**src/rtl/mips_mem_pkg.sv**
```systemverilog
// Shared types and defaults for the unified instruction/data memory arbiter.
// Latency: n/a (types only).
// Backpressure: n/a (types only).
package mips_mem_pkg;

  localparam int ADDR_W_DEF = 32;
  localparam int DATA_W_DEF = 32;

  typedef enum logic [1:0] {
    IDLE,
    ACCESS,
    RESP
  } state_t;

  typedef enum logic {
    OWN_IF,
    OWN_MEM
  } owner_t;

endpackage

```
**src/rtl/arb_latency_timer.sv**
```systemverilog
// Loadable down-counter that flags the last cycle of an SRAM access window.
// Latency: done asserts LATENCY cycles after load (in the last decrement cycle).
// Backpressure: none; dec simply holds while low.
module arb_latency_timer #(
  parameter int LATENCY = 1
) (
  input  logic clk,
  input  logic rst,
  input  logic load,
  input  logic dec,
  output logic done
);

  localparam int CW = $clog2(LATENCY + 1);

  logic [CW-1:0] cnt;

  // Load the full window on grant, count down once per access cycle.
  always_ff @(posedge clk or negedge rst) begin
    if (!rst) begin
      cnt <= '0;
    end else if (load) begin
      cnt <= CW'(LATENCY);
    end else if (dec && (cnt != '0)) begin
      cnt <= cnt - 1'b1;
    end
  end

  assign done = (cnt == CW'(1));

endmodule

```
**src/rtl/unified_mem_arbiter.sv**
```systemverilog
// Arbitrates one single-port SRAM between IF fetches and MEM loads/stores.
// Latency: request seen in IDLE cycle t -> ready pulse in cycle t+MEM_LATENCY+1.
// Backpressure: requester holds req until its one-cycle ready; stall = req & ~ready.
module unified_mem_arbiter
  import mips_mem_pkg::*;
#(
  parameter int ADDR_W         = ADDR_W_DEF,
  parameter int DATA_W         = DATA_W_DEF,
  parameter int MEM_LATENCY    = 1,
  parameter int MAX_MEM_STREAK = 4
) (
  input  logic              clk,
  input  logic              rst,
  input  logic              if_req,
  input  logic [ADDR_W-1:0] if_addr,
  output logic [DATA_W-1:0] if_rdata,
  output logic              if_ready,
  output logic              if_stall,
  input  logic              mem_rd_req,
  input  logic              mem_wr_req,
  input  logic [ADDR_W-1:0] mem_addr,
  input  logic [DATA_W-1:0] mem_wdata,
  output logic [DATA_W-1:0] mem_rdata,
  output logic              mem_ready,
  output logic              mem_stall,
  output logic              sram_en,
  output logic              sram_we,
  output logic [ADDR_W-1:0] sram_addr,
  output logic [DATA_W-1:0] sram_wdata,
  input  logic [DATA_W-1:0] sram_rdata
);

  localparam int SW = $clog2(MAX_MEM_STREAK + 1);

  state_t            state_q, state_d;
  owner_t            owner_q;
  logic              we_q;
  logic [SW-1:0]     streak_q;
  logic [ADDR_W-1:0] addr_q;
  logic [DATA_W-1:0] wdata_q;
  logic [DATA_W-1:0] if_rdata_q;
  logic [DATA_W-1:0] mem_rdata_q;
  logic              mem_any;
  logic              if_wins;
  logic              grant;
  logic              lat_done;

  assign mem_any = mem_rd_req | mem_wr_req;
  // IF only beats a pending MEM request once MEM has used up its streak.
  assign if_wins = if_req & (~mem_any | (streak_q == SW'(MAX_MEM_STREAK)));
  assign grant   = (state_q == IDLE) & (if_req | mem_any);

  arb_latency_timer #(
    .LATENCY(MEM_LATENCY)
  ) u_timer (
    .clk  (clk),
    .rst  (rst),
    .load (grant),
    .dec  (state_q == ACCESS),
    .done (lat_done)
  );

  // State register; async reset aborts any access in flight.
  always_ff @(posedge clk or negedge rst) begin
    if (!rst) state_q <= IDLE;
    else      state_q <= state_d;
  end

  // Next-state: IDLE -> ACCESS on grant, ACCESS -> RESP when window ends, RESP -> IDLE.
  always_comb begin
    state_d = state_q;
    case (state_q)
      IDLE:    if (grant) state_d = ACCESS;
      ACCESS:  if (lat_done) state_d = RESP;
      RESP:    state_d = IDLE;
      default: state_d = IDLE;
    endcase
  end

  // Latch the winner's request so later input changes cannot disturb the access.
  always_ff @(posedge clk or negedge rst) begin
    if (!rst) begin
      owner_q <= OWN_IF;
      we_q    <= 1'b0;
      addr_q  <= '0;
      wdata_q <= '0;
    end else if (grant) begin
      owner_q <= if_wins ? OWN_IF : OWN_MEM;
      we_q    <= ~if_wins & mem_wr_req;
      addr_q  <= if_wins ? if_addr : mem_addr;
      wdata_q <= mem_wdata;
    end
  end

  // Count MEM grants taken while IF was waiting; any other grant resets it.
  always_ff @(posedge clk or negedge rst) begin
    if (!rst) begin
      streak_q <= '0;
    end else if (grant) begin
      if (if_wins || !if_req) streak_q <= '0;
      else if (streak_q != SW'(MAX_MEM_STREAK)) streak_q <= streak_q + 1'b1;
    end
  end

  // Capture read data on the last access cycle into the owner's register only.
  always_ff @(posedge clk or negedge rst) begin
    if (!rst) begin
      if_rdata_q  <= '0;
      mem_rdata_q <= '0;
    end else if ((state_q == ACCESS) && lat_done && !we_q) begin
      if (owner_q == OWN_IF) if_rdata_q  <= sram_rdata;
      else                   mem_rdata_q <= sram_rdata;
    end
  end

  assign sram_en    = (state_q == ACCESS);
  assign sram_we    = sram_en & we_q;
  assign sram_addr  = addr_q;
  assign sram_wdata = wdata_q;
  assign if_rdata   = if_rdata_q;
  assign mem_rdata  = mem_rdata_q;
  assign if_ready   = (state_q == RESP) & (owner_q == OWN_IF);
  assign mem_ready  = (state_q == RESP) & (owner_q == OWN_MEM);
  assign if_stall   = rst & if_req & ~if_ready;
  assign mem_stall  = rst & mem_any & ~mem_ready;

endmodule
```
**config.mk**
```make
export PLATFORM = asap7
export DESIGN_NAME = unified_mem_arbiter
export DESIGN_NICKNAME = d
export VERILOG_FILES = /design/src/rtl/mips_mem_pkg.sv /design/src/rtl/arb_latency_timer.sv /design/src/rtl/unified_mem_arbiter.sv
export SDC_FILE = /design/constraint.sdc
export NUM_CORES = 1
export LEC_CHECK = 0
export ABC_CLOCK_PERIOD_IN_PS = 180
export BUFFER_PORTS_ARGS = -buffer_cell BUFx2_ASAP7_75t_R
export CAP_MARGIN = 20
export CORE_MARGIN = 0.5
export CORE_UTILIZATION = 46
export CORNER = BC
export CTS_CLUSTER_DIAMETER = 15
export DETAILED_ROUTE_END_ITERATION = 7
export PLACE_DENSITY = 0.87
export SLEW_MARGIN = 20
export SYNTH_ARGS = -nofsm -noshare
export SYNTH_HDL_FRONTEND = slang
export SYNTH_HIERARCHICAL = 1
export SYNTH_MINIMUM_KEEP_SIZE = 0
export SYNTH_SLANG_ARGS = --single-unit
```
**constraint.sdc**
```tcl
# times in ps, capacitances in fF
create_clock -name clk -period 180 [get_ports clk]
set_input_delay 36 -clock clk [delete_from_list [all_inputs] [get_ports clk]]
set_output_delay 36 -clock clk [all_outputs]
set_load 3 [all_outputs]
```
==> results of run 1 <==
-- how the worst max path moves through the flow --
stage / end / depth (start not counted)
after floorplan: if_rdata[10] / 6
final: mem_stall / 5
after global routing: mem_stall / 5
after detailed placement: mem_rdata[19] / 6
after global placement: mem_rdata[14] / 6
after CTS: mem_stall / 5
-- power by group through the flow --
| stage | Clock [mW] | Sequential (mW) | Combinational [mW] |
|---|---|---|---|
| 5_1_grt | 1.17 | 2.41 | 4.07 |
| 3_5_place_dp | 0 | 2.38 | 3.45 |
| 6_report | 1.13 | 2.39 | 3.93 |
| 4_1_cts | 1.14 | 2.36 | 3.59 |
| 2_1_floorplan | 0 | 2.34 | 2.55 |
| 3_3_place_gp | 0 | 2.37 | 3.41 |
-- cells in the mapped netlist --
cell         count
INVx1          139
OA22x2          32
AO32x1           1
TIEHIx1          2
BUFx3           10
INVx3            2
NOR2x1           3
BUFx4f           6
DFFASRHQNx1    136
OA21x2          65
OR2x2            1
OR5x1            2
OA211x2          1
AO22x1           1
AND2x2          34
XOR2x2           1
BUFx2           17
NAND2x1         68
BUFx6f           4
AO21x2           1
AND3x1          40
OR3x1            1
NAND2x2          1
OA33x2           1
AO21x1          71
-- metal layers --
layer | routed length, µm | share of wire | GRT usage
M7 | 0 | 0 | 0
M6 | 0 | 0 | 0
M5 | 85 | 0.036 | 0.0318
M4 | 365 | 0.15 | 0.0492
M3 | 1180 | 0.50 | 0.228
M2 | 732 | 0.31 | 0.261
-- placed cells by master (no fill, tap or decap) --
master        count
OR2x2             1
AND3x1           38
OA22x2           32
AO22x1            1
INVx4             3
BUFx2           346
BUFx16f           1
DFFASRHQNx1     136
AO21x1           71
INVx2             2
CKINVDCx5p33      2
NAND2x2          20
NOR2x1            3
TIEHIx1         136
XOR2x2            1
OR3x1             1
BUFx4             3
BUFx6f           22
NAND2x1          50
BUFx24            1
INVx8             1
OA21x2           65
AND3x4            2
OA211x2           1
INVx5             5
INVx3             5
BUFx3            28
AO21x2            1
OR5x2             2
OA33x2            1
BUFx12            1
AND2x2           33
INVx1           136
BUFx10           17
BUFx12f           7
AND2x4            1
AO32x1            1
-- per-stage QoR --
step	utilization	cell area [µm²]	cells	setup TNS (ps)	hold slack, ps
5_1_grt	0.700	139	1281	-771	0.0542
4_1_cts	0.666	132	1234	-223	0.201
3_3_place_gp	0.608	121	1132	0	47.5
3_5_place_dp	0.608	121	1132	-5.59	47.5
2_1_floorplan	-	98.6	774	0	19.1
6_report	0.700	139	1281	-378	2.78
-- worst min-delay path: cells and delay by family --
family	cells	cell delay, ps
AO/OA/AOI/OAI	1	17
buffers and inverters	1	11
AND/OR/NAND/NOR	1	13
-- sequential cells by signal, summed over array words and instances, names as in the netlist --
signal        count
u_timer/done      1
streak_q          3
we_q              1
sram_addr        32
mem_rdata        32
sram_wdata       32
if_rdata         32
state_q           2
owner_q           1
-- final cells by class --
cell class	count	area [µm²]	share of cell area
Timing Repair inverter	1	0.102	0.000734
Timing Repair Buffer	406	33.7	0.243
Inverter	141	6.36	0.0457
Clock inverter	12	1.53	0.0110
Tap cell	104	3.03	0.0218
Clock buffer	20	3.75	0.0269
Multi-Input combinational cell	325	33.0	0.238
Sequential cell	136	51.6	0.371
Tie cell	136	5.95	0.0428
-- kinds of logic after synthesis --
kind of cell | synth area share
simple gates | 0.143
buf+inv | 0.104
compound gates | 0.195
other cells | 0.000943
flops | 0.556
xor+xnor | 0.00173
-- what timing repair did --
item | in CTS | in global routing
setup buffers | 4 | 12
gates resized for setup | 20 | 67
cloned | 1 | 13
hold endpoints to repair | 96 | 32
hold buffers | 65 | 22
pin swaps | 5 | 13
endpoints found under the setup margin | 48 | 122
==> results.py, run 1 <==
metrics = {
    "drt": {
        "first_pass_iters": 4,
        "vias_per_cell": 6.16,
        "finalWirelength_mm": 2.36,
        "vias": 7885,
        "drt_iter0_markers": 253,
        "ant_nets": 0,
        "wire_per_inst_um": 1.84,
        "drc": 0,
    },
    "finish": {
        "nets": 1297,
        "syn_to_final_growth_pct": 49.9,
        "num_antenna_cells": 0,
        "n_fill_cell": 913,
        "drive_above_1_share": 0.513,
    },
    "setup_path": {
        "cpPeakStageDelay_ps": 43,
        "cp_slowest_cell": "DFFASRHQNx1",
        "r2r-start": "state_q[1]",
        "worstSetupStartpointType": "flip-flop",
        "required_ps": 144,
        "path_buf_inv": 3,
        "crit_start": "state_q[1]",
        "cp.arrival_ps": 179,
        "r2r_end": "we_q",
        "critPathKind": "reg2out",
        "critPathMaxFanout": 3,
        "crit_path_end_kind": "output pin",
        "r2r_slack_ps": -9,
        "crit_chain": "INVx1 -> BUFx3 -> AND3x4 -> NOR2x1 -> BUFx3",
        "crit_top_cell": "BUFx3",
        "ff2ff_path_depth": 8,
        "crit_family": "buffers and inverters",
    },
    "grt": {
        "grt_pass1_vias": 7515,
        "grt_pass1_wl_mm": 3.45,
        "grt.total_usage": 0.115,
        "grt_max_degree": 90,
        "grt_overflow": 0,
    },
    "yosys": {
        "ys_ff_latch": 136,
        "synth_seq_area_share": 0.556,
        "syn_area_per_cell_um2": 0.145,
        "synth_area_leader_cell": "DFFASRHQNx1",
        "ys_warn_count": 33,
        "synthesis.area_um2": 92.8,
        "synth_cell_types": 25,
        "synth_top_area_frac": 0.556,
        "synth_area_leaders": "DFFASRHQNx1 (56%), OA21x2 (7.1%), AO21x1 (6.7%), INVx1 (6.6%), NAND2x1 (6.4%)",
        "netlist_instances": 640,
    },
    "worst_hold_path": {
        "hold_end": "sram_addr[7]",
        "hold_class": "in2reg",
        "holdPathStages": 3,
        "min_from": "mem_addr[7]",
    },
    "clock_tree": {
        "cts_max_level": 4,
        "clk_latency_ps": 61,
        "cts_tree": "built",
        "cts_buffers": 17,
        "clockBufferDepth": 2,
        "cts.sink_count": 136,
        "clk_pin_slew_worst_paths_ps": 14,
        "cts_root_buf": "BUFx4",
    },
    "placed_design": {
        "port_buffers": 266,
        "place_congestion": 0.574,
        "hpwl_mm": 1.51,
        "place_worst_setup_slack_ps": -1.21,
    },
    "floorplanning": {
        "die_h_um": 15.2,
        "core_area_um2": 199,
        "die_w_um": 15.2,
        "initial_core_util": 0.467,
        "dieArea_um2": 231,
        "rows": 52,
        "ioPinCount": 267,
    },
    "timing": {
        "final.setup.worst_slack_ps": -35.4,
        "tightestPinTransition_ps": 334,
        "hold_viol": 0,
        "finalCritPeriodShare": 1.20,
        "fmax_mhz": 4640,
        "setup_viol": 87,
        "drv_slew": 26,
        "fin_crit_ps": 215,
        "rsz0062_at_grt": "yes",
        "skew_ps": 3.91,
        "slew_headroom": -0.0443,
    },
    "pwr": {
        "power.internal_mw": 4.68,
        "fin_total_pwr_mw": 7.45,
        "powerDensity_nw_per_um2": 53600,
        "swShare": 0.372,
        "pwr-share-seq": 0.321,
        "cellLeakagePower_nw": 74.1,
        "switchingPower_mw": 2.77,
        "vdd_drop_max_v": 0.0145,
        "clockPowerShare": 0.152,
        "power_frac_comb": 0.528,
    },
    "run_status": {
        "status": "complete, but fails checks",
        "failed_checks": "slew limit, setup timing",
    },
    "run": {
        "max_cap_violations": 0,
    },
}
Note: power is estimated with default switching activity, not from simulation.
==> run 2, diff against run 1 <==
- HOLD_SLACK_MARGIN: not set -> 5.0
==> run 2 against run 1 <==
  * The flow finishes with violations (setup timing)
  * Register-to-register slack barely moved
  * Utilization rose by 3.0 points
  * Clock power barely moved
  * Sequential cell count did not move
  * Worst hold slack improved by 2.2 ps
  * Count of clock-buffer cells in the layout did not move
  * First-iteration DRC count fell by 28%
  * Wire length rose by 11%
  * Power rose by 1.5%
  * Via count rose by 8.9%
  * Maximum frequency fell by 2.0%
==> results.py, run 2 (same netlist as run 1, synthesis figures left out) <==
metrics = {
    "pwr": {
        "power.internal_mw": 4.74,
        "swShare": 0.373,
        "pwr-share-seq": 0.315,
        "vdd_drop_max_v": 0.0144,
        "powerDensity_nw_per_um2": 52200,
        "fin_total_pwr_mw": 7.56,
        "switchingPower_mw": 2.82,
        "power_frac_comb": 0.535,
        "clockPowerShare": 0.150,
        "cellLeakagePower_nw": 78.2,
    },
    "setup_path": {
        "crit_path_end_kind": "output pin",
        "r2r_slack_ps": -10,
        "crit_top_cell": "BUFx3",
        "ff2ff_path_depth": 7,
        "critPathKind": "reg2out",
        "required_ps": 144,
        "cpPeakStageDelay_ps": 43,
        "cp_slowest_cell": "DFFASRHQNx1",
        "cp.arrival_ps": 184,
        "crit_chain": "INVx1 -> BUFx3 -> AND3x4 -> NOR2x1 -> BUFx3",
        "worstSetupStartpointType": "flip-flop",
        "r2r_end": "sram_addr[12]",
        "critPathMaxFanout": 3,
        "r2r-start": "state_q[1]",
    },
    "placed_design": {
        "hpwl_mm": 1.51,
        "port_buffers": 266,
        "place_worst_setup_slack_ps": -1.21,
        "post-place-cells": 1132,
        "place_congestion": 0.574,
    },
    "drt": {
        "wire_per_inst_um": 1.93,
        "wl_m4_um": 362,
        "vias_per_cell": 6.30,
        "ant_nets": 0,
        "first_pass_iters": 3,
        "wl_m2_um": 791,
        "drc": 0,
        "drt_iter0_markers": 181,
        "vias": 8583,
        "finalWirelength_mm": 2.63,
        "dr_wl_m3_mm": 1.38,
    },
    "finish": {
        "drive_above_1_share": 0.539,
        "nets": 1378,
        "num_antenna_cells": 0,
        "layoutNonFillerInstCount": 1362,
        "final_common_cell": "BUFx2",
        "n_fill_cell": 850,
        "syn_to_final_growth_pct": 56.3,
        "layout_common_cells": "BUFx2 (422), INVx1 (136), DFFASRHQNx1 (136), TIEHIx1 (136), AO21x1 (71)",
    },
    "grt": {
        "grt_overflow": 0,
        "grt_pass1_vias": 8124,
        "use_m2": 0.276,
        "busiest_layer": "M2",
        "grt.m3_usage": 0.271,
        "m4_usage": 0.0492,
        "grt.total_usage": 0.128,
        "grt_max_degree": 90,
        "grt_pass1_wl_mm": 3.81,
    },
    "run_status": {
        "status": "complete, but fails checks",
        "failed_checks": "setup timing",
    },
    "timing": {
        "slew_headroom": 0.396,
        "setup_viol": 50,
        "fin_crit_ps": 220,
        "finalCritPeriodShare": 1.22,
        "fmax_mhz": 4550,
        "tightestPinTransition_ps": 193,
        "skew_ps": 7.25,
        "rsz0062_at_grt": "yes",
        "fin_tns_setup_ps": -425,
        "hold_viol": 0,
        "final.setup.worst_slack_ps": -39.7,
        "drv_slew": 0,
    },
    "floorplanning": {
        "dieArea_um2": 231,
        "core_area_um2": 199,
        "rows": 52,
        "ioPinCount": 267,
        "initial_core_util": 0.467,
        "die_w_um": 15.2,
        "die_h_um": 15.2,
    },
    "clock_tree": {
        "cts_max_level": 4,
        "clockBufferDepth": 2,
        "cts_root_buf": "BUFx4",
        "cts.sink_count": 136,
        "cts_tree": "built",
        "clk_latency_ps": 64,
        "clk_pin_slew_worst_paths_ps": 12,
        "cts_buffers": 17,
    },
    "worst_hold_path": {
        "hold_end": "sram_wdata[29]",
        "hold_class": "in2reg",
        "holdPathStages": 4,
        "min_from": "mem_wdata[29]",
    },
    "run": {
        "max_cap_violations": 0,
    },
}
==> run 2: cell count changes in the layout (fill, tap and decap cells not counted), sizes merged <==
cell,change
BUF,+81
==> run 2: worst max-delay path, delay by kind of cell, from the launching register on <==
kind          cells  cell delay (ps)
buf+inv           3               45
flops             1               43
simple gates      2               30
==> run 2: power by group through the flow <==
stage | sequential (mW) | combinational (mW) | clock (mW)
detailed placement | 2.38 | 3.45 | 0
CTS | 2.36 | 3.63 | 1.14
global placement | 2.37 | 3.41 | 0
global route | 2.41 | 4.18 | 1.18
floorplan | 2.34 | 2.55 | 0
finish | 2.38 | 4.05 | 1.13
==> run 2: final cells by class <==
| cell class | instances | area, µm² | area share |
|---|---|---|---|
| Clock buffer | 20 | 3.75 | 0.0258 |
| Clock inverter | 12 | 1.53 | 0.0106 |
| Inverter | 141 | 6.36 | 0.0438 |
| Multi-Input combinational cell | 325 | 32.6 | 0.225 |
| Sequential cell | 136 | 51.6 | 0.356 |
| Tap cell | 104 | 3.03 | 0.0209 |
| Tie cell | 136 | 5.95 | 0.0410 |
| Timing Repair Buffer | 487 | 40.1 | 0.276 |
| Timing Repair inverter | 1 | 0.102 | 0.000704 |
==> run 2: worst max path at each step <==
stage	startpoint	to	slack, ps	cells past startpoint
after CTS	state_q[1]	mem_stall	-36	5
after global placement	u_timer/done	mem_rdata[14]	2	6
after global routing	state_q[1]	mem_stall	-47	5
final	state_q[1]	mem_stall	-40	5
after floorplan	state_q[1]	if_rdata[10]	3	6
after detailed placement	u_timer/done	mem_rdata[19]	-1	6
==> run 2: per-layer routing <==
| metal | vias up | share of wire |
|---|---|---|
| M1 | 3085 | - |
| M2 | 4536 | 0.30 |
| M3 | 830 | 0.52 |
| M4 | 130 | 0.14 |
| M5 | 2 | 0.037 |
| M6 | 0 | 0 |
| M7 | - | 0 |
==> run 2: per-stage QoR <==
step | utilization | hold WS [ps] | instance area (µm²)
finish | 0.730 | 4.98 | 145
global route | 0.730 | 2.57 | 145
CTS | 0.701 | 5.24 | 139
detailed placement | 0.608 | 47.5 | 121
global placement | 0.608 | 47.5 | 121
floorplan | - | 19.1 | 98.6
==> run 2: repair_timing <==
item / 4_1_cts / 5_1_grt
hold endpoints to repair: 130 / 3
hold buffers: 162 / 3
setup buffers: 4 / 13
cloned: 1 / 15
gates resized for setup: 20 / 61
pin swaps: 5 / 6
setup endpoints to repair: 48 / 126
